### src/rtl/dmem_dump_unit_pkg.sv
// Shared defaults, FSM state encoding and helpers for the data-memory dump unit.
package dmem_dump_unit_pkg;

  localparam int DUMP_BASE_ADDR   = 96;
  localparam int DUMP_NUM_WORDS   = 32;
  localparam int DUMP_HALT_CYCLES = 16;

  typedef enum logic [2:0] {
    ST_IDLE = 3'd0,
    ST_RD   = 3'd1,
    ST_WAIT = 3'd2,
    ST_HOLD = 3'd3,
    ST_DONE = 3'd4
  } dump_state_e;

  function automatic logic is_busy(dump_state_e s);
    return (s == ST_RD) || (s == ST_WAIT) || (s == ST_HOLD);
  endfunction

endpackage

### src/rtl/dmem_dump_unit_if.sv
// Memory read port plus valid/ready dump stream between the dump unit and its neighbours.
interface dmem_dump_unit_if #(
  parameter int DATA_WIDTH = 32,
  parameter int ADDR_WIDTH = 10
) ();

  logic                  mem_rd_en;
  logic [ADDR_WIDTH-1:0] mem_rd_addr;
  logic [DATA_WIDTH-1:0] mem_rd_data;

  logic                  dump_valid;
  logic                  dump_ready;
  logic [DATA_WIDTH-1:0] dump_data;
  logic [ADDR_WIDTH-1:0] dump_addr;
  logic                  dump_last;

  modport master (
    output mem_rd_en, mem_rd_addr,
    input  mem_rd_data,
    output dump_valid, dump_data, dump_addr, dump_last,
    input  dump_ready
  );

  modport slave (
    input  mem_rd_en, mem_rd_addr,
    output mem_rd_data,
    input  dump_valid, dump_data, dump_addr, dump_last,
    output dump_ready
  );

endinterface

### src/rtl/dmem_dump_unit_pc_halt_detector.sv
// Declares a CPU halt once the PC has compared equal to its previous value for
// HALT_CYCLES-1 counted cycles plus the current one; frozen while i_en is low.
module pc_halt_detector
  import dmem_dump_unit_pkg::*;
#(
  parameter int PC_WIDTH    = 32,
  parameter int HALT_CYCLES = DUMP_HALT_CYCLES
) (
  input  logic                clk,
  input  logic                rst_n,
  input  logic                i_en,
  input  logic [PC_WIDTH-1:0] i_pc,
  output logic                o_halt
);

  localparam int            CW      = $clog2(HALT_CYCLES);
  localparam logic [CW-1:0] CNT_MAX = CW'(HALT_CYCLES - 1);

  logic [PC_WIDTH-1:0] r_prev_pc;
  logic [CW-1:0]       r_stable_cnt;
  logic                w_same;

  assign w_same = (i_pc == r_prev_pc);
  assign o_halt = i_en && w_same && (r_stable_cnt == CNT_MAX);

  always_ff @(posedge clk or negedge rst_n) begin
    if (!rst_n) begin
      r_prev_pc    <= '0;
      r_stable_cnt <= '0;
    end else if (i_en) begin
      r_prev_pc <= i_pc;
      if (!w_same)
        r_stable_cnt <= '0;
      else if (r_stable_cnt != CNT_MAX)
        r_stable_cnt <= r_stable_cnt + CW'(1);
    end
  end

endmodule

### src/rtl/dmem_dump_unit.sv
// Post-run extractor: on halt or force_dump, reads a fixed window of data memory
// (1-cycle read latency) and streams each word out over valid/ready.
module dmem_dump_unit
  import dmem_dump_unit_pkg::*;
#(
  parameter int PC_WIDTH    = 32,
  parameter int DATA_WIDTH  = 32,
  parameter int ADDR_WIDTH  = 10,
  parameter int BASE_ADDR   = DUMP_BASE_ADDR,
  parameter int NUM_WORDS   = DUMP_NUM_WORDS,
  parameter int HALT_CYCLES = DUMP_HALT_CYCLES
) (
  input  logic                clk,
  input  logic                rst_n,
  input  logic [PC_WIDTH-1:0] ext_pc,
  input  logic                force_dump,
  dmem_dump_unit_if.master    bus,
  output logic                busy,
  output logic                done
);

  // One extra index bit so the counter never wraps on the final word.
  localparam int            IW       = $clog2(NUM_WORDS) + 1;
  localparam logic [IW-1:0] LAST_IDX = IW'(NUM_WORDS - 1);

  dump_state_e r_state, w_state_nxt;
  logic [IW-1:0] r_idx, w_idx_nxt;
  logic w_halt, w_start, w_hs;

  logic                  r_rd_en;
  logic [ADDR_WIDTH-1:0] r_rd_addr;
  logic                  r_valid;
  logic [DATA_WIDTH-1:0] r_data;
  logic [ADDR_WIDTH-1:0] r_addr;
  logic                  r_last;
  logic                  r_busy;
  logic                  r_done;

  pc_halt_detector #(
    .PC_WIDTH    (PC_WIDTH),
    .HALT_CYCLES (HALT_CYCLES)
  ) u_halt (
    .clk    (clk),
    .rst_n  (rst_n),
    .i_en   (r_state == ST_IDLE),
    .i_pc   (ext_pc),
    .o_halt (w_halt)
  );

  assign w_start = (r_state == ST_IDLE) && (w_halt || force_dump);
  assign w_hs    = (r_state == ST_HOLD) && bus.dump_ready;

  always_comb begin
    w_state_nxt = r_state;
    w_idx_nxt   = r_idx;
    case (r_state)
      ST_IDLE: if (w_start) begin
        w_state_nxt = ST_RD;
        w_idx_nxt   = '0;
      end
      ST_RD:   w_state_nxt = ST_WAIT;
      ST_WAIT: w_state_nxt = ST_HOLD;
      ST_HOLD: if (w_hs) begin
        if (r_last) begin
          w_state_nxt = ST_DONE;
        end else begin
          w_state_nxt = ST_RD;
          w_idx_nxt   = r_idx + IW'(1);
        end
      end
      ST_DONE: w_state_nxt = ST_DONE;
      default: w_state_nxt = ST_IDLE;
    endcase
  end

  always_ff @(posedge clk or negedge rst_n) begin
    if (!rst_n) begin
      r_state <= ST_IDLE;
      r_idx   <= '0;
    end else begin
      r_state <= w_state_nxt;
      r_idx   <= w_idx_nxt;
    end
  end

  // Outputs are registered off the next state so they line up with the state they describe.
  always_ff @(posedge clk or negedge rst_n) begin
    if (!rst_n) begin
      r_rd_en   <= 1'b0;
      r_rd_addr <= '0;
      r_valid   <= 1'b0;
      r_data    <= '0;
      r_addr    <= '0;
      r_last    <= 1'b0;
      r_busy    <= 1'b0;
      r_done    <= 1'b0;
    end else begin
      r_rd_en <= (w_state_nxt == ST_RD);
      r_busy  <= is_busy(w_state_nxt);
      if (w_state_nxt == ST_RD)
        r_rd_addr <= ADDR_WIDTH'(BASE_ADDR) + ADDR_WIDTH'(w_idx_nxt);
      if (r_state == ST_WAIT) begin
        r_data  <= bus.mem_rd_data;
        r_addr  <= r_rd_addr;
        r_last  <= (r_idx == LAST_IDX);
        r_valid <= 1'b1;
      end
      if (w_hs) begin
        r_valid <= 1'b0;
        if (r_last)
          r_done <= 1'b1;
      end
    end
  end

  assign bus.mem_rd_en   = r_rd_en;
  assign bus.mem_rd_addr = r_rd_addr;
  assign bus.dump_valid  = r_valid;
  assign bus.dump_data   = r_data;
  assign bus.dump_addr   = r_addr;
  assign bus.dump_last   = r_last;
  assign busy            = r_busy;
  assign done            = r_done;

endmodule
### src/flat_wrapper.sv
// flat-port wrapper written by rule: the top's interface ports become plain ports
module dmem_dump_unit_flat import dmem_dump_unit_pkg::*;
#(
  parameter int PC_WIDTH    = 32,
  parameter int DATA_WIDTH  = 32,
  parameter int ADDR_WIDTH  = 10,
  parameter int BASE_ADDR   = DUMP_BASE_ADDR,
  parameter int NUM_WORDS   = DUMP_NUM_WORDS,
  parameter int HALT_CYCLES = DUMP_HALT_CYCLES
)
  (clk, rst_n, ext_pc, force_dump, busy, done, bus_mem_rd_en, bus_mem_rd_addr, bus_mem_rd_data, bus_dump_valid, bus_dump_data, bus_dump_addr, bus_dump_last, bus_dump_ready);
  dmem_dump_unit_if #(.DATA_WIDTH(DATA_WIDTH), .ADDR_WIDTH(ADDR_WIDTH)) bus_i ();
  input  logic clk;
  input  logic rst_n;
  input  logic [PC_WIDTH-1:0] ext_pc;
  input  logic force_dump;
  output logic busy;
  output logic done;
  output wire logic [$bits(bus_i.mem_rd_en)-1:0] bus_mem_rd_en;
  output wire logic [$bits(bus_i.mem_rd_addr)-1:0] bus_mem_rd_addr;
  input wire logic [$bits(bus_i.mem_rd_data)-1:0] bus_mem_rd_data;
  output wire logic [$bits(bus_i.dump_valid)-1:0] bus_dump_valid;
  output wire logic [$bits(bus_i.dump_data)-1:0] bus_dump_data;
  output wire logic [$bits(bus_i.dump_addr)-1:0] bus_dump_addr;
  output wire logic [$bits(bus_i.dump_last)-1:0] bus_dump_last;
  input wire logic [$bits(bus_i.dump_ready)-1:0] bus_dump_ready;
  assign bus_mem_rd_en = bus_i.mem_rd_en;
  assign bus_mem_rd_addr = bus_i.mem_rd_addr;
  assign bus_i.mem_rd_data = bus_mem_rd_data;
  assign bus_dump_valid = bus_i.dump_valid;
  assign bus_dump_data = bus_i.dump_data;
  assign bus_dump_addr = bus_i.dump_addr;
  assign bus_dump_last = bus_i.dump_last;
  assign bus_i.dump_ready = bus_dump_ready;
  dmem_dump_unit #(.PC_WIDTH(PC_WIDTH), .DATA_WIDTH(DATA_WIDTH), .ADDR_WIDTH(ADDR_WIDTH), .BASE_ADDR(BASE_ADDR), .NUM_WORDS(NUM_WORDS), .HALT_CYCLES(HALT_CYCLES)) u_core (.clk(clk), .rst_n(rst_n), .ext_pc(ext_pc), .force_dump(force_dump), .bus(bus_i), .busy(busy), .done(done));
endmodule
### config.mk
export PLATFORM = ihp-sg13g2
export DESIGN_NAME = dmem_dump_unit_flat
export DESIGN_NICKNAME = d
export VERILOG_FILES = /design/src/rtl/dmem_dump_unit_pkg.sv /design/src/rtl/dmem_dump_unit_if.sv /design/src/rtl/dmem_dump_unit_pc_halt_detector.sv /design/src/rtl/dmem_dump_unit.sv /design/src/flat_wrapper.sv
export SDC_FILE = /design/constraint.sdc
export NUM_CORES = 1
export LEC_CHECK = 0
export ABC_CLOCK_PERIOD_IN_PS = 1700
export BUFFER_PORTS_ARGS = -buffer_cell sg13g2_buf_2
export CAP_MARGIN = 5
export CORE_MARGIN = 24
export CORE_UTILIZATION = 53
export DETAILED_ROUTE_END_ITERATION = 10
export GPL_TIMING_DRIVEN = 1
export HOLD_SLACK_MARGIN = 0.08
export PLACE_DENSITY = 0.86
export SETUP_SLACK_MARGIN = 0.2
export SYNTH_ARGS = -nofsm -noshare
export SYNTH_HDL_FRONTEND = slang
export SYNTH_HIERARCHICAL = 1
export SYNTH_SLANG_ARGS = --single-unit
### constraint.sdc
create_clock -name clk -period 1.7 [get_ports clk]
set_input_delay 0.34 -clock clk [delete_from_list [all_inputs] [get_ports clk]]
set_output_delay 0.34 -clock clk [all_outputs]
set_load 0.02 [all_outputs]
=== After elaboration in Yosys (flattened, before gate mapping) ===
Cells that the tools add are included.
Widths: inputs -> output; s select.

* Reduce and logical (&&, ||, !) cells: 11
* Add/subtract/negate cells: 3
* Muxes and demuxes: 12
* Equal/unequal tests: 12

{| class="wikitable"
|+ Operators with widths
! kind !! number
|-
| $eq 32x32->1 || 1
|-
| $mux 6 || 3
|-
| $pmux 3 s5 || 1
|-
| $eq 3x2->1 const B || 4
|-
| $pmux 6 s2 || 1
|-
| $mux 3 || 3
|-
| $add 7x6->8 const A || 1
|-
| $mux 4 || 2
|-
| $add 6x1->6 const B || 1
|-
| $eq 3x1->1 const B || 2
|-
| $eq 6x5->1 const B || 1
|-
| $add 4x1->4 const B || 1
|-
| $eq 4x4->1 const B || 1
|-
| $logic_and 1x1->1 || 4
|-
| $ne 4x4->1 const B || 1
|-
| $reduce_and 2->1 || 2
|-
| $eq 3x3->1 const B || 1
|-
| $logic_not 3->1 || 1
|-
| $logic_or 1x1->1 || 3
|-
| $mux 1 || 2
|-
| $ne 2x1->1 const B || 1
|-
| $reduce_bool 2->1 || 1
|}

* Register bits after elaboration: 102
* Word-level logic and storage cells: 50
* Output and inout port bits: 57

=== Longest topological paths before layout ===
Gate-level depths: netlist (run 1).

* Depth after elaboration: 10
* Mapped depth: 10
* Mapped depth without buffers: 10

=== Cells and area by module ===
Netlist (run 1), hierarchy kept.

{| class="wikitable"
|+ By module, submodules not included
! module !! area an instance (um^2) !! cells each !! times used
|-
| dmem_dump_unit || 4,436.1 || 187 || 1
|-
| pc_halt_detector || 3,138.9 || 132 || 1
|}

=== Least setup slack after synthesis (run 1) ===
No wires, ideal clock.

* Path type: in2reg
* Start point: input ext_pc[0]
* End point: register u_core.r_rd_addr[1] (netlist: u_core/bus.mem_rd_addr[1])
* Slack: 257 ps
* Required time: 1,582 ps
* Stages: 10
* Data arrival time: 1,325 ps
* Cell sequence: xnor2_1 > nand4_1 > nor4_2 > nand2_2 > nor3_1 > nor2_1 > nor2b_1 > nor2_1 > a22oi_1 > inv_1

* Cells in the longest elaborated chain, start to end: 8
* Elaborated cells between the ends (all ways): 11

{| class="wikitable"
|+ Ends and longest elaborated chain
! item !! RTL line !! text
|-
| from (decl) || flat_wrapper.sv:15 || <nowiki>input logic [PC_WIDTH-1:0] ext_pc;</nowiki>
|-
| $eq 32x32->1 (*) || dmem_dump_unit_pc_halt_detector.sv:23 || <nowiki>assign w_same = (i_pc == r_prev_pc);</nowiki>
|-
| $logic_and 1x1->1 (*) (2 in a row) || dmem_dump_unit_pc_halt_detector.sv:24 || <nowiki>assign o_halt = i_en && w_same && (r_stable_cnt == CNT_MAX);</nowiki>
|-
| net u_core.w_halt || dmem_dump_unit.sv:28 || <nowiki>logic w_halt, w_start, w_hs;</nowiki>
|-
| $logic_or 1x1->1 (*) || dmem_dump_unit.sv:50 || <nowiki>assign w_start = (r_state == ST_IDLE) && (w_halt || force_dump);</nowiki>
|-
| $logic_and 1x1->1 (*) || dmem_dump_unit.sv:50 ||
|-
| $mux 6 or $mux 3 (tied branches) || dmem_dump_unit.sv:57 || <nowiki>ST_IDLE: if (w_start) begin</nowiki>
|-
| $pmux 6 s2 or $pmux 3 s5 (tied branches) || dmem_dump_unit.sv:56 || <nowiki>case (r_state)</nowiki>
|-
| $add 7x6->8 or $eq 3x1->1 (tied branches) || dmem_dump_unit.sv:101, dmem_dump_unit.sv:100 ||
|-
| to (signal assigned) || dmem_dump_unit.sv:101 || <nowiki>r_rd_addr <= ADDR_WIDTH'(BASE_ADDR) + ADDR_WIDTH'(w_idx_nxt);</nowiki>
|-
| to (decl) || dmem_dump_unit.sv:31 || <nowiki>logic [ADDR_WIDTH-1:0] r_rd_addr;</nowiki>
|}

Mark *: on every way through the listed nets, which the timed path passes. The rest lies on a longest branch.
A chain may end at the register's enable or synchronous reset.

=== Final worst setup path (run 1) ===
* Start point: register u_core.u_halt.r_prev_pc[15]
* End point: register u_core.r_rd_addr[2] (netlist: u_core/bus.mem_rd_addr[2])

* Cells in the longest elaborated chain, start to end: 8
* Elaborated cells between the ends (all ways): 11

{| class="wikitable"
|+ Ends and longest elaborated chain
! item !! RTL line !! text
|-
| from (decl) || dmem_dump_unit_pc_halt_detector.sv:19 || <nowiki>logic [PC_WIDTH-1:0] r_prev_pc;</nowiki>
|-
| from (signal assigned) || dmem_dump_unit_pc_halt_detector.sv:31 || <nowiki>r_prev_pc <= i_pc;</nowiki>
|-
| $eq 32x32->1 (*) || dmem_dump_unit_pc_halt_detector.sv:23 ||
|-
| $logic_and 1x1->1 (*) (2 in a row) || dmem_dump_unit_pc_halt_detector.sv:24 ||
|-
| net u_core.w_halt || dmem_dump_unit.sv:28 ||
|-
| $logic_or 1x1->1 (*) || dmem_dump_unit.sv:50 ||
|-
| $logic_and 1x1->1 (*) || dmem_dump_unit.sv:50 ||
|-
| $mux 6 or $mux 3 (tied branches) || dmem_dump_unit.sv:57 ||
|-
| $pmux 6 s2 or $pmux 3 s5 (tied branches) || dmem_dump_unit.sv:56 ||
|-
| $add 7x6->8 or $eq 3x1->1 (tied branches) || dmem_dump_unit.sv:101, dmem_dump_unit.sv:100 ||
|}

Marked as above.

==> results.yml, run 1 <==
critical_path:
  path_cells: "xnor2_1, nand4_1, nor4_2, nand2_2, nor3_2, nor2_1, nand2b_1, buf_1, nand2_1, a22oi_1"
  critical-path-slowest-cell: "dfrbpq_1"
  crit_arrival_ns: 1.61
  cp.buffers_inverters: 1
  rr_startpoint: "u_core/u_halt/r_prev_pc[15]"
  crit_path_start_kind: "register"
  cp_slowest_stage_delay_ns: 0.20
  required_ns: 1.91
  critPathTopFamily: "simple AND/OR/NAND/NOR gates"
  crit_start: "u_core/u_halt/r_prev_pc[15]"
  critical_path_class: "reg2reg"
  cp-end-kind: "register"
  cp_max_fo: 5
die:
  dieHeight_um: 168
  core_um2: 13600
  ioPinCount: 125
  die_w_um: 168
  initial_core_util: 0.559
  tap_cells: 0
  rows: 30
  die_area_um2: 28100
logic_synthesis:
  synth.distinct_cells: 32
  seq_area_frac_synth: 0.621
  avgSynthCellArea_um2: 23.7
  synthesis.area_um2: 7580
  yosysTopAreaCell: "dfrbpq_1"
  synth-main-ff-cell: "dfrbpq_1"
  synth_warnings: 5
  synth_most_common_cell: "dfrbpq_1"
  synth_top_area_share: 0.621
  ys_ff_latch: 96
  synth_area_leaders: "dfrbpq_1 62%, mux2_1 17%, xnor2_1 6.1%"
  synthCells: 319
  yosys-top-cells-count: "96 x dfrbpq_1, 71 x mux2_1, 32 x xnor2_1, 17 x o21ai_1, 13 x nand2_1"
cells_and_area:
  final_cell_area_um2: 9240
  diodes: 0
  postLayoutCoreUtil: 0.682
  syn_to_final_growth_pct: 22.0
  seq_area_um2: 4700
  final_cells: 479
  fillerInstances: 579
  drive_gt1_frac: 0.330
  multi_input_area_um2: 2710
  fin_nets: 549
clock_network:
  clk_pin_slew_worst_paths_ns: 0.03
  max-clock-path-buffers: 2
  root_buffer: "buf_4"
  cts.sinks: 96
  h-tree-depth: 4
  cts_tree: "done"
  numCtsBuffers: 17
  insertion_delay_ns: 0.34
drt:
  wl_metal2_um: 8460
  first_iter_violations: 177
  ant_nets: 0
  dr.pass1.iters: 4
  routed-wl-metal3_um: 5920
  wl_per_cell_um: 30.2
  vias: 2849
  drc_errors: 0
  drt-total-wl_um: 14500
  via_per_inst: 5.95
  wl_metal4_um: 77
timing:
  period_share: 0.823
  slew_viol_final: 0
  setup_ws_ns: 0.301
  hold_viol: 0
  worst_pin_slew_ns: 0.332
  max_slew_margin: 0.868
  rsz0062_at_grt: "true"
  drv_fanout: 1
  timing.hold.ws_ns: 0.192
  finalSetupViolations: 0
  fmaxAchievable_ghz: 0.715
  skew_ns: 0.00387
  setup_tns_ns: 0
  finalCriticalPeriod_ns: 1.40
placed_design:
  postPlaceCellArea_um2: 8830
  dp.cells: 462
  gp_congestion: 0.556
  pre_cts_ws_ns: 0.0583
  port_buffers: 120
  hpwl_um: 11700
global_routing:
  grt_max_degree: 17
  antenna_found_initial: 0
  grt_pass1_vias: 3094
  grt_pass1_wl_um: 22000
  overflow: 0
  grt_use_total: 0.0709
power:
  total_leakage_power_nw: 343
  power.density_nw_per_um2: 891
  total_power_mw: 8.23
  ir_drop_mv: 22.1
status:
  violations: "fanout limit"
  status: "finished, violations left"
run:
  maxCapViolations: 0
worst_hold_path:
  min_from: "bus_mem_rd_data[15]"
  min_path_type: "in2reg"
-- power breakdown --
group | switching (mW) | internal [mW] | total [mW]
combinational | 1.03 | 1.19 | 2.23
sequential | 0.388 | 4.39 | 4.78
clock | 0.515 | 0.710 | 1.23
total | 1.94 | 6.29 | 8.23
-- logic make-up (layout without fill, tap and decap cells) --
| group | count (synthesis) | count (layout) | synth area share |
|---|---|---|---|
| AO/OA/AOI/OAI | 27 | 27 | 0.0345 |
| other | 1 | 4 | 0.000958 |
| AND/OR/NAND/NOR | 67 | 67 | 0.0855 |
| flip-flops | 96 | 96 | 0.621 |
| XOR/XNOR | 33 | 33 | 0.0632 |
| multiplexers | 72 | 72 | 0.173 |
| buffers and inverters | 23 | 180 | 0.0223 |
-- sequential cells by signal, summed over array words and instances (netlist names) --
signal                      cells
u_core/bus.dump_data           32
u_core/bus.mem_rd_addr          7
u_core/bus.dump_valid           1
u_core/done                     1
u_core/r_idx                    6
u_core/u_halt/r_prev_pc        32
u_core/busy                     1
u_core/bus.dump_addr            7
u_core/bus.mem_rd_en            1
u_core/bus.dump_last            1
u_core/r_state                  3
u_core/u_halt/r_stable_cnt      4
-- path summary, 6_finish.rpt --
kind,end,slack [ns],cells past startpoint
max in group asynchronous,u_core/bus.dump_data[26],0.96,3
setup reg to reg,u_core/bus.mem_rd_addr[2],0.30,10
hold / removal,u_core/bus.dump_data[15],0.19,2
min in group asynchronous,u_core/u_halt/r_prev_pc[31],0.27,1
setup / recovery,u_core/bus.mem_rd_addr[2],0.30,10
hold reg to reg,u_core/bus.mem_rd_addr[0],0.30,2
-- cell type report --
type                            count  share of cell area
Clock buffer                       17              0.0424
Timing Repair Buffer              157               0.149
Multi-Input combinational cell    199               0.293
Inverter                            6             0.00353
Sequential cell                    96               0.509
Tie cell                            4             0.00314
-- cell usage in the layout, fill, tap and decap left out, drive strengths merged --
master and count:
buf 174, nand2b 5, nand4 9, inv 6, nor3 3, xnor2 32, mux2 72, or3 1
and3 2, tielo 4, nor2b 2, nand2 14, and2 6, nor2 7, a21oi 4, a22oi 4
a221oi 1, nand3 11, a21o 1, o21ai 17, nor4 3, or2 4, dfrbpq 96, xor2 1
-- repair_timing --
action	in CTS	in global routing
resized for setup	0	4
hold buffers	0	0
setup buffers	0	0
endpoints found under the setup margin	0	14
-- metal layers --
layer   part of all wire  vias up  GRT usage
Metal1                 -     1505          -
Metal2              0.59     1322      0.191
Metal3              0.41       22      0.102
Metal4            0.0053        0          0
Metal5                 0        -          0
No activity file was read; power rests on OpenSTA's default activity.
==> inputs of run 2 (changes only) <==
--- a/config.mk
+++ b/config.mk
@@ -5,7 +5,8 @@
 export SDC_FILE = /design/constraint.sdc
 export NUM_CORES = 1
 export LEC_CHECK = 0
-export ABC_CLOCK_PERIOD_IN_PS = 1700
+export ABC_AREA = 1
+export ABC_CLOCK_PERIOD_IN_PS = 1400
 export BUFFER_PORTS_ARGS = -buffer_cell sg13g2_buf_2
 export CAP_MARGIN = 5
 export CORE_MARGIN = 24
==> constraint.sdc (replaced) <==
create_clock -name clk -period 1.4 [get_ports clk]
set_input_delay 0.28 -clock clk [delete_from_list [all_inputs] [get_ports clk]]
set_output_delay 0.28 -clock clk [all_outputs]
set_load 0.02 [all_outputs]
==> results.yml, run 2 <==
global_routing:
  grt_use_total: 0.0749
  overflow: 0
  grt_max_degree: 17
  antenna_found_initial: 0
  grt_pass1_vias: 3534
  grt_pass1_wl_um: 24200
clock_network:
  cts.sinks: 96
  h-tree-depth: 4
  clk_pin_slew_worst_paths_ns: 0.04
  insertion_delay_ns: 0.34
  cts_tree: "done"
  root_buffer: "buf_4"
  max-clock-path-buffers: 2
  numCtsBuffers: 17
placed_design:
  port_buffers: 120
  pre_cts_ws_ns: -0.174
  postPlaceCellArea_um2: 9500
  gp_congestion: 0.571
  hpwl_um: 12700
cells_and_area:
  postLayoutCoreUtil: 0.705
  layout.cells.most_common: "buf_2"
  drive_gt1_frac: 0.354
  final_cell_area_um2: 10100
  fin_nets: 660
  final_cell_mix: "133 x buf_2, 93 x dfrbpq_1, 78 x buf_1"
  diodes: 0
  syn_to_final_growth_pct: 27.9
die:
  die_area_um2: 28900
  dieHeight_um: 170
  rows: 31
  tap_cells: 0
  core_um2: 14300
  initial_core_util: 0.551
  ioPinCount: 125
  die_w_um: 170
logic_synthesis:
  synth_mux_area_frac: 0.155
  synth-compound-area-share: 0.0235
  seq_area_frac_synth: 0.597
  synth_most_common_cell: "dfrbpq_1"
  synth_comb_area_leader: "multiplexers"
  synth_top_area_share: 0.597
  synthSimpleGateAreaFrac: 0.122
  synth.distinct_cells: 29
  synthXorXnorAreaFrac: 0.0626
  yosysTopAreaCell: "dfrbpq_1"
  ys_ff_latch: 96
  synthCells: 372
  synth_warnings: 5
  avgSynthCellArea_um2: 21.2
  synthesis.area_um2: 7880
  synth_area_leaders: "dfrbpq_1 60%, mux2_1 15%, xnor2_1 4.6%"
  yosys-top-cells-count: "96 x dfrbpq_1, 66 x mux2_1, 40 x nand2_1, 28 x inv_1, 25 x xnor2_1"
  synth-main-ff-cell: "dfrbpq_1"
timing:
  max_slew_margin: 0.900
  setup_ws_ns: -0.0403
  rsz0062_at_grt: "true"
  slew_viol_final: 0
  hold_viol: 0
  period_share: 1.03
  finalSetupViolations: 3
  drv_fanout: 1
  finalCriticalPeriod_ns: 1.44
  skew_ns: 0.00441
  fmaxAchievable_ghz: 0.694
  worst_pin_slew_ns: 0.250
drt:
  dr.pass1.iters: 4
  via_per_inst: 5.32
  vias: 3138
  drt-total-wl_um: 15900
  first_iter_violations: 110
  wl_per_cell_um: 26.9
  ant_nets: 0
  drc_errors: 0
power:
  total_leakage_power_nw: 334
  ir_drop_mv: 11.0
  total_power_mw: 10.5
  power.density_nw_per_um2: 1040
critical_path:
  cp_max_fo: 6
  critPathTopFamily: "simple AND/OR/NAND/NOR gates"
  crit_arrival_ns: 1.65
  cp_slowest_stage_delay_ns: 0.20
  critical-path-slowest-cell: "dfrbpq_1"
  path_cells: "xnor2_1, nand2_1, nor2_2, nand2_2, nor2_2, nand3_1, nor2b_1, o21ai_1, buf_2, nand2_2, nand2b_2, nand2_2, a21oi_2"
  required_ns: 1.61
  cp.buffers_inverters: 1
  cp-end-kind: "register"
  crit_path_start_kind: "register"
  critical_path_class: "reg2reg"
  path_common_cell: "nand2_2"
status:
  status: "finished, violations left"
  violations: "fanout limit, setup timing"
worst_hold_path:
  min_path_type: "in2reg"
run:
  maxCapViolations: 0
run 2: cell types whose count changed after synthesis, sizes merged, moves of 7 or more:
cell / previous run / this run
xnor2: 32 / 25
o21ai: 17 / 9
nor2: 7 / 26
inv: 6 / 30
xor2: 1 / 9
nand2: 14 / 55
run 2: repair_timing:
action,CTS,global route
setup endpoints to repair,16,36
setup buffers,13,2
hold buffers,0,0
gates resized for setup,18,7
pin swaps,11,9
run 2: final cells by class:
cell class / count / area, um^2
Inverter: 30 / 172
Sequential cell: 96 / 4710
Tie cell: 4 / 29.0
Timing Repair Buffer: 215 / 1860
Multi-Input combinational cell: 228 / 2920
Fill cell: 652 / 4210
Clock buffer: 17 / 392
run 2: metrics by stage:
step / instances / hold slack [ns] / setup TNS (ns)
floorplan: 375 / 0.278 / -0.0547
global placement: 557 / 0.274 / -0.923
detailed placement: 558 / 0.275 / -1.55
CTS: 588 / 0.118 / -0.0347
global route: 590 / 0.101 / -1.97
finish: 590 / 0.132 / -0.0849
run 2: final timing paths:
kind | start | to | slack, ns | cells after the start
setup / recovery | u_core/u_halt/r_prev_pc[12] | u_core/bus.mem_rd_addr[6] | -0.04 | 13
hold / removal | bus_mem_rd_data[13] | u_core/bus.dump_data[13] | 0.13 | 2
setup reg to reg | u_core/u_halt/r_prev_pc[12] | u_core/bus.mem_rd_addr[6] | -0.04 | 13
hold reg to reg | u_core/done | u_core/done | 0.29 | 1
max in group asynchronous | rst_n | u_core/u_halt/r_prev_pc[20] | 0.60 | 4
min in group asynchronous | rst_n | u_core/done | 0.22 | 1
run 2: routing by layer:
layer	part of all wire	vias up	track usage	wire, um
Metal3	0.41	25	0.114	6550
Metal5	0	-	0	0
Metal4	0.0061	0	0	97
Metal1	-	1719	-	-
Metal2	0.58	1394	0.194	9240
run 2: logic make-up (layout without fill, tap and decap cells):
group,after synthesis,in the layout
buf+inv,47,262
other cells,1,4
simple gates,108,108
compound gates,19,19
mux,67,67
xor+xnor,34,34
flops,96,96
run 2: worst reg2reg max path: stages (launching register included):
cell and delay [ns]:
dfrbpq_1 0.20, xnor2_1 0.10, nand2_1 0.08, nor2_2 0.07
nand2_2 0.07, nor2_2 0.08, nand3_1 0.12, nor2b_1 0.08
o21ai_1 0.11, buf_2 0.13, nand2_2 0.03, nand2b_2 0.08
nand2_2 0.09, a21oi_2 0.08
run 2: where the power goes:
part / internal, mW / total (mW) / switching [mW]
Sequential: 5.30 / 5.73 / 0.430
Clock: 0.862 / 1.52 / 0.654
Combinational: 1.69 / 3.23 / 1.54
==> inputs of run 3 (changes only) <==
--- a/config.mk
+++ b/config.mk
@@ -10,11 +10,11 @@
 export BUFFER_PORTS_ARGS = -buffer_cell sg13g2_buf_2
 export CAP_MARGIN = 5
 export CORE_MARGIN = 24
-export CORE_UTILIZATION = 53
+export CORE_UTILIZATION = 43
 export DETAILED_ROUTE_END_ITERATION = 10
 export GPL_TIMING_DRIVEN = 1
 export HOLD_SLACK_MARGIN = 0.08
-export PLACE_DENSITY = 0.86
+export PLACE_DENSITY = 0.72
 export SETUP_SLACK_MARGIN = 0.2
 export SYNTH_ARGS = -nofsm -noshare
 export SYNTH_HDL_FRONTEND = slang
==> results.yml, run 3 (synthesis results as in run 2) <==
status:
  status: "finished, violations left"
  violations: "fanout limit, setup timing"
global_routing:
  antenna_found_initial: 0
  grt_pass1_vias: 3468
  grt_pass1_wl_um: 23400
  overflow: 0
  grt_use_total: 0.0618
  grt_max_degree: 17
power:
  p_int_mw: 7.91
  power.density_nw_per_um2: 1040
  p_seq_frac: 0.550
  total_leakage_power_nw: 553
  swShare: 0.244
  ir_drop_mv: 28.6
  p_sw_mw: 2.56
  power_frac_clock: 0.143
  power_frac_comb: 0.307
timing:
  drv_fanout: 1
  slew_viol_final: 0
  max_slew_margin: 0.902
  finalCriticalPeriod_ns: 1.40
  hold_viol: 0
  setup_tns_ns: -0.00618
  rsz0062_at_grt: "true"
  fmaxAchievable_ghz: 0.712
  skew_ns: 0.00350
  period_share: 1.00
  worst_pin_slew_ns: 0.245
  finalSetupViolations: 2
  setup_ws_ns: -0.00451
drt:
  first_iter_violations: 121
  dr.pass1.iters: 4
  drt-total-wl_um: 15100
  drc_errors: 0
  ant_nets: 0
  via_per_inst: 5.27
  routed-wl-metal3_um: 7170
  vias: 3110
  wl_metal4_um: 69
  wl_per_cell_um: 25.7
  wl_metal2_um: 7900
die:
  dieHeight_um: 183
  tap_cells: 0
  initial_core_util: 0.441
  ioPinCount: 125
  die_area_um2: 33600
  die_w_um: 183
  core_um2: 17800
  rows: 35
critical_path:
  crit_path_start_kind: "register"
  cp_slowest_stage_delay_ns: 0.19
  critical_path_class: "reg2reg"
  required_ns: 1.62
  path_common_cell: "nand2_2"
  r2r_slack_ns: -0.005
  crit_cells: 15
  critPathTopFamily: "simple AND/OR/NAND/NOR gates"
  r2r-end: "u_core/bus.mem_rd_addr[7]"
  reg2reg_depth: 15
  cp.buffers_inverters: 2
  critical-path-slowest-cell: "dfrbpq_1"
  cp_max_fo: 6
  rr_startpoint: "u_core/u_halt/r_prev_pc[23]"
  crit_arrival_ns: 1.63
  path_cells: "xor2_1, inv_1, nand2_2, nor2_2, nand2_2, nor2_2, nand3_1, nor2b_1, o21ai_1, buf_4, nand2_2, nand2b_2, nand2_2, nand2_2, nand2_2"
  cp-end-kind: "register"
placed_design:
  gp_congestion: 0.592
  dp.cells: 561
  hpwl_um: 12300
  port_buffers: 120
  pre_cts_ws_ns: -0.195
worst_hold_path:
  hold-path-cell-count: 2
  min_path_type: "in2reg"
  min_to: "u_core/bus.dump_data[2]"
  min_from: "bus_mem_rd_data[2]"
clock_network:
  clk_pin_slew_worst_paths_ns: 0.04
  root_buffer: "buf_4"
  insertion_delay_ns: 0.33
  cts_tree: "done"
  ctsHoldBuffers: 0
  cts.sinks: 96
  max-clock-path-buffers: 2
  h-tree-depth: 4
  numCtsBuffers: 17
cells_and_area:
  drive_gt1_frac: 0.356
  syn_to_final_growth_pct: 27.9
  layout.cells.most_common: "buf_2"
  diodes: 0
  final_cells: 590
  fin_nets: 660
  postLayoutCoreUtil: 0.565
  final_cell_mix: "127 x buf_2, 83 x dfrbpq_1, 83 x buf_1"
run:
  maxCapViolations: 0
==> run 3: changes by cell type in the layout (fill, tap and decap cells not counted), moves of 3 or more <==
cell      previous run  this run
dfrbpq_1            93        83
dfrbpq_2             3        13
buf_2              133       127
buf_1               78        83
nand2_1             27        30
nand2_2             28        25
==> run 3: cell type report <==
class / instances / area [um^2]
flip-flops and latches: 96 / 4730
tie cells: 4 / 29.0
fillers: 939 / 7770
repair buffers: 215 / 1850
clock buffers: 17 / 392
inverters: 30 / 172
multi-input cells: 228 / 2900
==> run 3: worst max path at each step <==
stage | endpoint | from | slack [ns]
4_1_cts | u_core/bus.mem_rd_addr[4] | u_core/u_halt/r_prev_pc[9] | -0.02
3_5_place_dp | u_core/bus.mem_rd_addr[7] | ext_pc[8] | -0.20
5_1_grt | u_core/bus.mem_rd_addr[4] | u_core/u_halt/r_prev_pc[23] | -0.15
6_report | u_core/bus.mem_rd_addr[7] | u_core/u_halt/r_prev_pc[23] | -0.005
3_3_place_gp | u_core/bus.mem_rd_addr[7] | ext_pc[8] | -0.17
2_1_floorplan | u_core/bus.mem_rd_addr[6] | ext_pc[31] | -0.02
==> run 3: power groups by stage <==
| stage | combinational [mW] | sequential [mW] | clock [mW] |
|---|---|---|---|
| after global placement | 3.07 | 5.73 | 0 |
| after floorplan | 1.78 | 5.99 | 0 |
| final | 3.22 | 5.75 | 1.50 |
| after global routing | 3.52 | 5.85 | 1.66 |
| after detailed placement | 3.15 | 5.75 | 0 |
| after CTS | 3.22 | 5.74 | 1.55 |
==> run 3: through the flow <==
step           hold slack (ns)  cell area, um^2  power (mW)
6_report                 0.134            10100        10.5
5_1_grt                 0.0981            10100        11.0
4_1_cts                  0.108            10000        10.5
3_5_place_dp             0.283             9490        8.90
3_3_place_gp             0.277             9490        8.80
2_1_floorplan            0.278             7910        7.77
==> run 3: metal layers <==
metal,share of wire,GRT usage,vias to the layer above
Metal3,0.47,0.105,23
Metal1,-,-,1718
Metal5,0,0,-
Metal2,0.52,0.147,1369
Metal4,0.0046,0,0
==> run 3: timing repair <==
item                       in CTS  in global routing
setup endpoints to repair      16                 36
resized for setup              18                 16
setup buffers                   7                  5
pin swaps                       5                  6
